File: src/rtl/meas_text_writer.sv
// Formats latched frequency / amplitude / duty BCD results as fixed-width ASCII
// fields and streams them one character per cycle into the overlay text RAM.
module meas_text_writer #(
  parameter logic [7:0] FREQ_BASE = 8'd0,
  parameter logic [7:0] AMP_BASE  = 8'd16,
  parameter logic [7:0] DUTY_BASE = 8'd32
) (
  input  logic        clk,
  input  logic        rst_n,
  input  logic [23:0] freq_bcd,
  input  logic        freq_valid,
  input  logic [15:0] amp_bcd,
  input  logic        amp_valid,
  input  logic [15:0] duty_bcd,
  input  logic        duty_valid,
  output logic        txt_we,
  output logic [7:0]  txt_addr,
  output logic [7:0]  txt_data,
  input  logic        txt_ready,
  output logic        busy,
  output logic        field_done,
  output logic [1:0]  field_id
);
  localparam logic [1:0] S_IDLE = 2'd0;
  localparam logic [1:0] S_EMIT = 2'd1;
  localparam logic [1:0] S_DONE = 2'd2;

  localparam logic [7:0] SP = 8'h20;

  logic [1:0]  state_q, state_d;
  logic [23:0] freq_sh_q, freq_sh_d;
  logic [15:0] amp_sh_q, amp_sh_d;
  logic [15:0] duty_sh_q, duty_sh_d;
  logic [2:0]  dirty_q, dirty_d;
  logic [23:0] work_q, work_d;
  logic [1:0]  sel_q, sel_d;
  logic [3:0]  idx_q, idx_d;

  logic [7:0]  ch;
  logic [7:0]  base;
  logic [3:0]  last;
  logic [4:0]  fz;
  logic        emit;

  function automatic logic [7:0] dig(input logic [3:0] n);
    return (n > 4'd9) ? 8'h3F : (8'h30 + {4'd0, n});
  endfunction

  // fz[i]: frequency digits d5..d(5-i) are all zero, so position i is blanked
  always_comb begin
    fz[0] = (work_q[23:20] == 4'd0);
    fz[1] = fz[0] && (work_q[19:16] == 4'd0);
    fz[2] = fz[1] && (work_q[15:12] == 4'd0);
    fz[3] = fz[2] && (work_q[11:8]  == 4'd0);
    fz[4] = fz[3] && (work_q[7:4]   == 4'd0);
  end

  always_comb begin
    ch   = SP;
    base = 8'd0;
    last = 4'd0;
    case (sel_q)
      2'd0: begin
        base = FREQ_BASE;
        last = 4'd8;
        case (idx_q)
          4'd0:    ch = fz[0] ? SP : dig(work_q[23:20]);
          4'd1:    ch = fz[1] ? SP : dig(work_q[19:16]);
          4'd2:    ch = fz[2] ? SP : dig(work_q[15:12]);
          4'd3:    ch = fz[3] ? SP : dig(work_q[11:8]);
          4'd4:    ch = fz[4] ? SP : dig(work_q[7:4]);
          4'd5:    ch = dig(work_q[3:0]);
          4'd6:    ch = SP;
          4'd7:    ch = 8'h48;
          default: ch = 8'h7A;
        endcase
      end
      2'd1: begin
        base = AMP_BASE;
        last = 4'd5;
        case (idx_q)
          4'd0:    ch = dig(work_q[15:12]);
          4'd1:    ch = 8'h2E;
          4'd2:    ch = dig(work_q[11:8]);
          4'd3:    ch = dig(work_q[7:4]);
          4'd4:    ch = dig(work_q[3:0]);
          default: ch = 8'h56;
        endcase
      end
      2'd2: begin
        base = DUTY_BASE;
        last = 4'd3;
        // a nonzero overflow digit replaces the whole reading with dashes
        if (idx_q == 4'd3)                 ch = 8'h25;
        else if (work_q[15:12] != 4'd0)    ch = 8'h2D;
        else begin
          case (idx_q)
            4'd0:    ch = (work_q[11:8] == 4'd0) ? SP : dig(work_q[11:8]);
            4'd1:    ch = (work_q[11:4] == 8'd0) ? SP : dig(work_q[7:4]);
            default: ch = dig(work_q[3:0]);
          endcase
        end
      end
      default: ;
    endcase
  end

  assign emit       = (state_q == S_EMIT);
  assign txt_we     = emit;
  assign txt_addr   = emit ? (base + {4'd0, idx_q}) : 8'd0;
  assign txt_data   = emit ? ch : 8'd0;
  assign busy       = (state_q != S_IDLE);
  assign field_done = (state_q == S_DONE);
  assign field_id   = (state_q == S_DONE) ? sel_q : 2'd0;

  always_comb begin
    state_d   = state_q;
    freq_sh_d = freq_valid ? freq_bcd : freq_sh_q;
    amp_sh_d  = amp_valid  ? amp_bcd  : amp_sh_q;
    duty_sh_d = duty_valid ? duty_bcd : duty_sh_q;
    dirty_d   = dirty_q;
    work_d    = work_q;
    sel_d     = sel_q;
    idx_d     = idx_q;
    case (state_q)
      S_IDLE: begin
        if (dirty_q != 3'b000) begin
          state_d = S_EMIT;
          idx_d   = 4'd0;
          if (dirty_q[0]) begin
            sel_d = 2'd0; work_d = freq_sh_q; dirty_d[0] = 1'b0;
          end else if (dirty_q[1]) begin
            sel_d = 2'd1; work_d = {8'd0, amp_sh_q}; dirty_d[1] = 1'b0;
          end else begin
            sel_d = 2'd2; work_d = {8'd0, duty_sh_q}; dirty_d[2] = 1'b0;
          end
        end
      end
      S_EMIT: begin
        if (txt_ready) begin
          idx_d = idx_q + 4'd1;
          if (idx_q == last) state_d = S_DONE;
        end
      end
      default: state_d = S_IDLE;
    endcase
    // a new result always wins over the clear that selection applies
    if (freq_valid) dirty_d[0] = 1'b1;
    if (amp_valid)  dirty_d[1] = 1'b1;
    if (duty_valid) dirty_d[2] = 1'b1;
  end

  always_ff @(posedge clk or negedge rst_n) begin
    if (!rst_n) begin
      state_q   <= S_IDLE;
      freq_sh_q <= '0;
      amp_sh_q  <= '0;
      duty_sh_q <= '0;
      dirty_q   <= 3'b111;
      work_q    <= '0;
      sel_q     <= 2'd0;
      idx_q     <= 4'd0;
    end else begin
      state_q   <= state_d;
      freq_sh_q <= freq_sh_d;
      amp_sh_q  <= amp_sh_d;
      duty_sh_q <= duty_sh_d;
      dirty_q   <= dirty_d;
      work_q    <= work_d;
      sel_q     <= sel_d;
      idx_q     <= idx_d;
    end
  end
endmodule
File: config.mk
export PLATFORM = asap7
export DESIGN_NAME = meas_text_writer
export DESIGN_NICKNAME = d
export VERILOG_FILES = /design/src/rtl/meas_text_writer.sv
export SDC_FILE = /design/constraint.sdc
export NUM_CORES = 1
export LEC_CHECK = 0
export BUFFER_PORTS_ARGS = -buffer_cell BUFx2_ASAP7_75t_R
export CAP_MARGIN = 5
export CORE_MARGIN = 0.75
export CORE_UTILIZATION = 35
export CORNER = BC
export CTS_CLUSTER_DIAMETER = 25
export DETAILED_ROUTE_END_ITERATION = 6
export SLEW_MARGIN = 20
export SYNTH_ARGS = -nofsm -noshare
export SYNTH_HDL_FRONTEND = slang
export SYNTH_SLANG_ARGS = --single-unit
File: constraint.sdc
# times in ps, capacitances in fF
create_clock -name clk -period 200 [get_ports clk]
set_clock_uncertainty 5 [all_clocks]
set_input_delay 20 -clock clk [delete_from_list [all_inputs] [get_ports clk]]
set_output_delay 20 -clock clk [all_outputs]
set_load 3 [all_outputs]
==> results of run 1 <==
state kept, by name, summed over array words and instances, names as in the netlist:
register,count
amp_sh_q,16
dirty_q,3
duty_sh_q,16
freq_sh_q,24
idx_q,4
sel_q,2
state_q,2
work_q,24
worst max-delay path by stage:
stage | to | start
floorplan | txt_data[0] | idx_q[1]
global placement | txt_data[0] | idx_q[3]
detailed placement | txt_data[3] | idx_q[2]
CTS | txt_data[0] | idx_q[2]
global route | txt_data[0] | idx_q[1]
finish | txt_data[0] | idx_q[1]
power by group:
part | internal, W | switching [W]
clock network | 0.000195 | 0.000258
logic | 0.00130 | 0.00104
registers | 0.000788 | 0.000147
cell families after synthesis:
kind of cell	count (synthesis)	synth area share
compound gates	187	0.267
xor+xnor	2	0.00422
fa+ha+maj	2	0.00345
buf+inv	67	0.0570
flops	91	0.454
other cells	2	0.00115
simple gates	179	0.214
stage by stage:
stage | total power [W] | hold WS [ps] | utilization | cell area (um2)
floorplan | 0.00229 | -10.8 | - | 80.0
global placement | 0.00287 | 28.8 | 0.437 | 93.5
detailed placement | 0.00290 | 29.0 | 0.437 | 93.5
CTS | 0.00353 | 0.190 | 0.515 | 110
global route | 0.00385 | 0.378 | 0.528 | 113
finish | 0.00373 | 1.16 | 0.528 | 113
routing by layer:
metal  share of wire  wire length, um  global-route usage
M2              0.39              746               0.210
M3              0.50              958               0.179
M4             0.084              163              0.0204
M5             0.033               63              0.0245
M6                 0                0                   0
M7                 0                0                   0
synthesized netlist by cell type (5+ instances only):
master | number | area [um2]
AO22x1 | 11 | 1.44
OA211x2 | 22 | 2.57
OR2x2 | 12 | 1.05
AND3x1 | 15 | 1.31
AOI21x1 | 16 | 1.87
AND4x1 | 8 | 0.816
INVx1 | 22 | 0.962
OAI21x1 | 21 | 2.45
BUFx3 | 9 | 0.787
AND2x2 | 23 | 2.01
BUFx2 | 33 | 2.41
NOR2x1 | 63 | 5.51
OA21x2 | 12 | 1.22
OR4x1 | 6 | 0.612
OR3x1 | 19 | 1.66
DFFASRHQNx1 | 91 | 34.5
NAND2x1 | 22 | 1.92
AO222x2 | 5 | 0.875
AO21x1 | 86 | 7.52
worst max-delay path, delay by kind of cell (launching register included):
kind / cells / cell delay (ps)
AOI/OAI and AO/OA: 2 / 62
and+or+nand+nor: 3 / 53
buffers and inverters: 2 / 32
DFF: 1 / 44
cell type report:
cell class	count	area, um2
Clock buffer	11	1.39
Tap cell	108	3.15
Multi-Input combinational cell	373	37.9
Sequential cell	91	34.5
Inverter	25	1.31
Timing Repair Buffer	362	29.9
Tie cell	94	4.11
Clock inverter	5	0.700
Fill cell	1142	101
what timing repair did:
action | 4_1_cts | 5_1_grt
gates cloned | 0 | 4
endpoints found under the hold margin | 82 | 0
hold buffers | 172 | 0
setup buffers | 14 | 14
gates resized for setup | 28 | 51
endpoints found under the setup margin | 15 | 41
pin swaps | 2 | 28
==> reports/qor.csv, run 1 <==
stage;metric;value;unit
status;status;complete, but fails checks;
status;violations;setup timing;
clocking;ctsHtreeMaxLevel;3;
sta;setup_violations;9;
detailed_routing;wirelength;1930;um
synth;yosysSeqAreaShare;0.454;
sta;relSlewSlack;0.641;
worst_setup_path;cp-end-kind;output pin;
detailed_routing;drc;0;
floorplan;die_width;16.2;um
sta;setup_tns;-411;ps
worst_setup_path;worstPathArrival;242;ps
pwr;peakVddDrop;12.0;mV
worst_setup_path;crit_type;flip-flop to output pin;
synth;synthCells;530;
place;dp_slack;-16.2;ps
worst_setup_path;r2r_setup_slack;4;ps
sta;finalMaxSlewViolations;0;
floorplan;core;214;um2
grt;track_usage;0.0888;
clocking;insertion_delay;49;ps
detailed_routing;firstDrtPassIters;4;
synth;ys_ff_latch;91;
worst_setup_path;ff2ff_path_depth;8;
clocking;cts_buffers;9;
synth;synth_top_flop_cell;DFFASRHQNx1;
synth;synth_async_sr_flop_share;1.00;
floorplan;io-pin-count;83;
place;gp_congestion;0.592;
clocking;cts-root-buf;BUFx4;
place;portBuffers;79;
pwr;leakagePower;61.3;nW
cells_and_area;nets;1018;
floorplan;placementRows;54;
detailed_routing;wl_per_cell;1.81;um
hold_path;min_path_type;input pin to asynchronous set/reset pin;
worst_setup_path;max_stage_delay;44;ps
sta;timing.final.ws_setup;-67.1;ps
worst_setup_path;path_cells;BUFx6f > AND2x4 > AND3x2 > AO222x2 > OR3x1 > AO222x2 > BUFx6f;
grt;grt_pass1_wl;3060;um
clocking;clkTransAtPathRegs;22;ps
job;cap_violations;0;
detailed_routing;ant_nets;0;
sta;min_period;267;ps
place;dp.cells;851;
detailed_routing;drt-vias-per-instance;6.38;
clocking;clock_path_buffers;2;
sta;fmax;3.74;GHz
floorplan;die_h;16.2;um
synth;netlist_area;76.0;um2
cells_and_area;layout_common_cells;BUFx2, BUFx3, DFFASRHQNx1, TIEHIx1, AO21x1;
sta;worstMarginPinSlew;115;ps
floorplan;die-area;264;um2
floorplan;start_util;0.355;
synth;yosysWarnings;1;
cells_and_area;drive_above_1_share;0.505;
place;hpwlAfterDp;1320;um
worst_setup_path;r2r-end;state_q[1];
worst_setup_path;crit_path_max_fanout;7;
clocking;clkSinkCount;91;
worst_setup_path;worstPathRequired;175;ps
grt;grt_pass1_vias;6513;
cells_and_area;stdcell_count;1069;
grt;grt_max_degree;34;
grt;gr-total-overflow;0;
sta;final_hold_viol_count;0;
worst_setup_path;cp-start-kind;flip-flop;
cells_and_area;diodes;0;
detailed_routing;vias;6818;
pwr;power_density;33100;nW/um2
sta;period_share;1.34;
cells_and_area;area_growth;48.7;%
sta;rsz0062_at_grt;true;
worst_setup_path;slowest_stage;DFFASRHQNx1;
detailed_routing;drtIter0Drc;235;
clocking;cts_tree;done;
worst_setup_path;reg2reg_from;idx_q[1];
cells_and_area;mostFrequentLayoutCell;BUFx2;
synth;synth_cell_types;34;
synth;syn_avg_cell_area;0.143;um2
Power figures use the tool's default switching activity.
==> inputs of run 2 (changes only) <==
TNS_END_PERCENT = 50   (was unset)
==> run 2 against run 1 <==
The run still ends with setup timing unresolved. Power is 4.9% lower. Sequential power is 1% higher. First-iteration DRC count is 43% lower. Clock-buffer cell count is 2 higher. Die area stayed put. Fmax hardly changed. Via count is 2.7% lower. Register-to-register slack hardly changed. Critical path depth is 1 lower. Sequential cell count stayed put. Setup slack better by 0.11 ps. Largest cell class unchanged.
==> reports/qor.csv, run 2 (synthesis gave the netlist of run 1 again) <==
stage;metric;value;unit;change
detailed_routing;routed-wl-m3;913;um;-4.7%
clocking;clkTransAtPathRegs;21;ps;about the same
detailed_routing;wl_m4;145;um;-11%
grt;grt_pass1_wl;2980;um;-2.7%
place;gp_congestion;0.587;;-0.84%
worst_setup_path;r2r_setup_slack;4;ps;about the same
place;dp.cells;850;;-0.12%
place;portBuffers;79;;unchanged
sta;setup_violations;15;;+6
detailed_routing;ant_nets;0;;unchanged
grt;grt_pass1_vias;6425;;-1.4%
worst_setup_path;max_stage_delay;55;ps;+11 ps
cells_and_area;diodes;0;;unchanged
worst_setup_path;r2r-end;state_q[1];;
sta;finalMaxSlewViolations;0;;unchanged
floorplan;core;214;um2;unchanged
cells_and_area;largestRegisters;freq_sh_q: 24 flops, work_q: 24 flops;;
floorplan;io-pin-count;83;;unchanged
detailed_routing;drt-vias-per-instance;6.35;;-0.45%
detailed_routing;drtIter0Drc;133;;-43%
pwr;leakagePower;57.4;nW;-6.3%
sta;timing.final.ws_setup;-67.0;ps;+0.105 ps
detailed_routing;drt-m2-wl;702;um;-5.9%
cells_and_area;drive_above_1_share;0.487;;-0.0180
floorplan;die-area;264;um2;unchanged
worst_setup_path;worstPathRequired;175;ps;about the same
clocking;clock_path_buffers;2;;unchanged
detailed_routing;highest-signal-layer;M5;;
sta;period_share;1.33;;about the same
clocking;clkSinkCount;91;;unchanged
detailed_routing;vias;6635;;-2.7%
cells_and_area;nets;994;;-2.4%
sta;worstMarginPinSlew;117;ps;+2.47 ps
pwr;peakVddDrop;12.3;mV;+2.5%
pwr;power_density;32400;nW/um2;-2.1%
hold_path;min_path_type;input pin to asynchronous set/reset pin;;
worst_setup_path;path_buf_inv;1;;-1
worst_setup_path;ff2ff_path_depth;7;;-1
cells_and_area;layout_common_cells;BUFx2, DFFASRHQNx1, TIEHIx1;;
status;violations;setup timing;;
cells_and_area;area_growth;44.4;%;
worst_setup_path;crit_path_max_fanout;7;;unchanged
floorplan;die_width;16.2;um;unchanged
worst_setup_path;crit_type;flip-flop to output pin;;
worst_setup_path;path_cells;AND2x4 > AND3x2 > AO222x2 > OR3x1 > AO222x2 > BUFx2;;
clocking;insertion_delay;49;ps;about the same
worst_setup_path;cp_top_family;simple AND/OR/NAND/NOR gates;;
cells_and_area;mostFrequentLayoutCell;BUFx2;;
grt;gr-total-overflow;0;;unchanged
floorplan;start_util;0.355;;unchanged
floorplan;placementRows;54;;unchanged
clocking;ctsHtreeMaxLevel;3;;unchanged
sta;final_hold_viol_count;0;;unchanged
sta;relSlewSlack;0.633;;-0.00773
clocking;cts-root-buf;BUFx4;;
status;status;complete, but fails checks;;
sta;rsz0062_at_grt;true;;
detailed_routing;wl_per_cell;1.73;um;-4.5%
sta;fmax;3.75;GHz;about the same
worst_setup_path;slowest_stage;DFFASRHQNx1;;
clocking;cts_tree;done;;
worst_setup_path;cp-start-kind;flip-flop;;
place;hpwlAfterDp;1290;um;-2.5%
detailed_routing;wirelength;1800;um;-6.6%
worst_setup_path;cp-end-kind;output pin;;
detailed_routing;drc;0;;unchanged
grt;track_usage;0.0860;;-0.00273
cells_and_area;stdcell_count;1045;;-2.2%
clocking;cts_buffers;9;;unchanged
detailed_routing;firstDrtPassIters;4;;unchanged
grt;grt_max_degree;34;;unchanged
worst_setup_path;worstPathArrival;242;ps;about the same
worst_setup_path;reg2reg_from;idx_q[2];;
sta;min_period;267;ps;-0.105 ps
sta;setup_tns;-461;ps;-49.9 ps
floorplan;die_h;16.2;um;unchanged
cells_and_area;post-route-util;0.512;;-0.0153
worst_setup_path;cpMostUsedCell;AO222x2;;
job;cap_violations;0;;unchanged
pwr;total_power;0.00355;W;-4.9%
run 2: cell types whose count changed in the layout (fill, tap and decap cells not counted), moves of 3 or more:
cell    change
BUFx3      -17
BUFx6f      -8
INVx4       -3
BUFx2       +7
run 2: layout make-up:
class | instances | area (um2)
clock buffers | 13 | 1.57
multi-input cells | 370 | 37.4
fillers | 1048 | 104
flip-flops and latches | 91 | 34.5
clock inverters | 3 | 0.233
tie cells | 94 | 4.11
inverters | 25 | 1.25
well taps | 108 | 3.15
repair buffers | 341 | 27.5
run 2: worst max-delay path by stage:
| stage | startpoint | endpoint | slack [ps] | cells past startpoint |
|---|---|---|---|---|
| CTS | idx_q[2] | txt_data[0] | -66 | 6 |
| finish | idx_q[2] | txt_data[0] | -67 | 6 |
| floorplan | idx_q[1] | txt_data[0] | -5 | 5 |
| detailed placement | idx_q[2] | txt_data[3] | -16 | 6 |
| global route | idx_q[2] | txt_data[0] | -72 | 6 |
| global placement | idx_q[2] | txt_data[2] | -12 | 6 |
run 2: where the power goes:
group / total (W) / internal, W / switching [W]
Sequential: 0.000947 / 0.000789 / 0.000158
Combinational: 0.00217 / 0.00119 / 0.000978
Clock: 0.000435 / 0.000201 / 0.000234
Total: 0.00355 / 0.00218 / 0.00137
run 2: worst min-delay path, cell delays in order:
cell	delay [ps]
BUFx2	10
BUFx2	11
BUFx2	11
BUFx2	24
run 2: repair_timing:
action	CTS	global route
setup buffers	5	3
hold endpoints to repair	82	0
pin swaps	8	7
resized for setup	35	10
gates cloned	0	0
hold buffers	173	0
setup endpoints to repair	16	17
run 2: metal layers:
metal  vias to the layer above  GRT usage
M5                           0     0.0225
M4                          56     0.0145
M1                        2577          -
M6                           0          0
M7                           -          0
M3                         407      0.180
M2                        3595      0.201
run 2: stage by stage:
stage / hold slack [ps] / setup WS [ps] / cell area, um2
2_1_floorplan: -10.8 / -4.84 / 80.0
3_3_place_gp: 28.9 / -12.4 / 93.5
5_1_grt: 5.54 / -72.1 / 110
3_5_place_dp: 29.0 / -15.5 / 93.5
6_report: 6.20 / -67.0 / 110
4_1_cts: 4.49 / -66.4 / 109
==> inputs of run 3 (changes only) <==
RECOVER_POWER = 25   (was unset)
==> run 3 against run 2 <==
Fmax fell by 0.19%. Sequential share of layout area rose by 0.054 points. Critical endpoint unchanged. Critical path depth did not move. Power barely moved. Clock-buffer cell count did not move. Final cell count did not move. Largest power group unchanged. The run still ends with setup timing unresolved. Critical path type unchanged. Setup slack got worse by 0.51 ps.
==> reports/qor.csv, run 3 (synthesis gave the netlist of run 1 again) <==
stage;metric;value;unit;change
status;status;complete, but fails checks;;
status;violations;setup timing;;
detailed_routing;wl_per_cell;1.72;um;-0.17%
floorplan;start_util;0.355;;unchanged
pwr;leakagePower;57.2;nW;-0.42%
worst_setup_path;crit_path_max_fanout;7;;unchanged
clocking;cts_buffers;9;;unchanged
cells_and_area;nFillCells;1055;;+0.67%
sta;timing.final.ws_setup;-67.5;ps;-0.508 ps
detailed_routing;vias;6615;;-0.30%
cells_and_area;drive_above_1_share;0.487;;unchanged
grt;gr-total-overflow;0;;unchanged
detailed_routing;drt-m2-wl;703;um;+0.14%
pwr;power_density;32400;nW/um2;+0.16%
detailed_routing;wl_m4;146;um;+0.69%
detailed_routing;drt-vias-per-instance;6.33;;-0.30%
sta;final_hold_viol_count;0;;unchanged
grt;grt_pass1_wl;2980;um;unchanged
worst_setup_path;cp-start-kind;flip-flop;;
detailed_routing;wirelength;1800;um;-0.17%
sta;worstMarginPinSlew;118;ps;+0.189 ps
clocking;cts_tree;done;;
sta;fmax;3.74;GHz;-0.19%
clocking;insertion_delay;49;ps;about the same
cells_and_area;diodes;0;;unchanged
clocking;clkSinkCount;91;;unchanged
cells_and_area;area_growth;44.2;%;
sta;period_share;1.34;;+0.00254
clocking;clock_path_buffers;2;;unchanged
worst_setup_path;worstPathArrival;243;ps;about the same
worst_setup_path;ff2ff_path_depth;7;;unchanged
sta;setup_violations;15;;unchanged
sta;relSlewSlack;0.632;;about the same
floorplan;core;214;um2;unchanged
detailed_routing;routed-wl-m3;907;um;-0.66%
cells_and_area;nets;994;;unchanged
place;dp.cells;850;;unchanged
worst_setup_path;r2r-end;state_q[1];;
floorplan;die_h;16.2;um;unchanged
worst_setup_path;cp-end-kind;output pin;;
grt;track_usage;0.0860;;unchanged
worst_setup_path;worstPathRequired;175;ps;about the same
cells_and_area;mostFrequentLayoutCell;BUFx2;;
detailed_routing;firstDrtPassIters;4;;unchanged
place;portBuffers;79;;unchanged
place;gp_congestion;0.587;;unchanged
grt;grt_max_degree;34;;unchanged
detailed_routing;drtIter0Drc;125;;-6.0%
pwr;peakVddDrop;12.4;mV;+0.27%
cells_and_area;layout_common_cells;BUFx2, DFFASRHQNx1, TIEHIx1;;
sta;rsz0062_at_grt;true;;
floorplan;die_width;16.2;um;unchanged
cells_and_area;stdcell_count;1045;;unchanged
cells_and_area;largestRegisters;freq_sh_q: 24 flops, work_q: 24 flops;;
clocking;clkTransAtPathRegs;21;ps;about the same
floorplan;io-pin-count;83;;unchanged
cells_and_area;post-route-util;0.512;;-0.000885
worst_setup_path;r2r_setup_slack;4;ps;about the same
sta;finalMaxSlewViolations;0;;unchanged
grt;grt_pass1_vias;6425;;unchanged
worst_setup_path;reg2reg_from;idx_q[2];;
detailed_routing;ant_nets;0;;unchanged
floorplan;placementRows;54;;unchanged
clocking;cts-root-buf;BUFx4;;
place;hpwlAfterDp;1290;um;unchanged
floorplan;die-area;264;um2;unchanged
worst_setup_path;crit_type;flip-flop to output pin;;
job;cap_violations;0;;unchanged
hold_path;min_path_type;input pin to asynchronous set/reset pin;;
sta;min_period;267;ps;+0.508 ps
detailed_routing;drc;0;;unchanged
clocking;ctsHtreeMaxLevel;3;;unchanged
## run 3: final cells by class
cell class              instances  area (um2)  area share
well taps                     108        3.15      0.0288
multi-input cells             370        37.4       0.342
repair buffers                341        27.3       0.249
flip-flops and latches         91        34.5       0.315
tie cells                      94        4.11      0.0375
inverters                      25        1.25      0.0114
clock inverters                 3       0.233     0.00213
clock buffers                  13        1.57      0.0144
## run 3: what timing repair did
item,CTS,global route
gates cloned,0,0
setup buffers,5,3
setup endpoints to repair,16,17
endpoints found under the hold margin,82,0
gates resized for setup,35,10
hold buffers,173,0
pin swaps,8,7
## run 3: per-stage QoR
stage	instance area [um2]	power (W)	TNS (ps)	setup slack, ps	hold WS [ps]
floorplan	80.0	0.00229	-12.4	-4.84	-10.8
global placement	93.5	0.00287	-62.0	-12.4	28.9
detailed placement	93.5	0.00288	-77.8	-15.5	29.0
CTS	109	0.00352	-462	-66.4	4.49
global route	110	0.00367	-556	-72.1	2.87
finish	110	0.00355	-461	-67.5	3.55
## run 3: worst max path at each step
stage	to	cells after the start	startpoint	slack, ps
after floorplan	txt_data[0]	5	idx_q[1]	-5
after global placement	txt_data[2]	6	idx_q[2]	-12
after detailed placement	txt_data[3]	6	idx_q[2]	-16
after CTS	txt_data[0]	6	idx_q[2]	-66
after global routing	txt_data[0]	6	idx_q[2]	-72
final	txt_data[0]	6	idx_q[2]	-67
## run 3: worst max-delay path: stages, from the launching register on
cell	delay (ps)
DFFASRHQNx1	55
AND2x4	22
AND3x2	18
AO222x2	31
OR3x1	21
AO222x2	29
BUFx2	17
## run 3: report_power, final
group	internal, W	leakage, nW	switching [W]
clock network	0.000201	1.42	0.000234
registers	0.000789	10.6	0.000157
logic	0.00119	45.1	0.000979
total	0.00218	57.2	0.00137
## run 3: per-layer routing
layer | vias up | share of wire | track usage
M1 | 2577 | - | -
M2 | 3578 | 0.39 | 0.201
M3 | 407 | 0.50 | 0.180
M4 | 53 | 0.081 | 0.0145
M5 | 0 | 0.024 | 0.0225
M6 | 0 | 0 | 0
M7 | - | 0 | 0
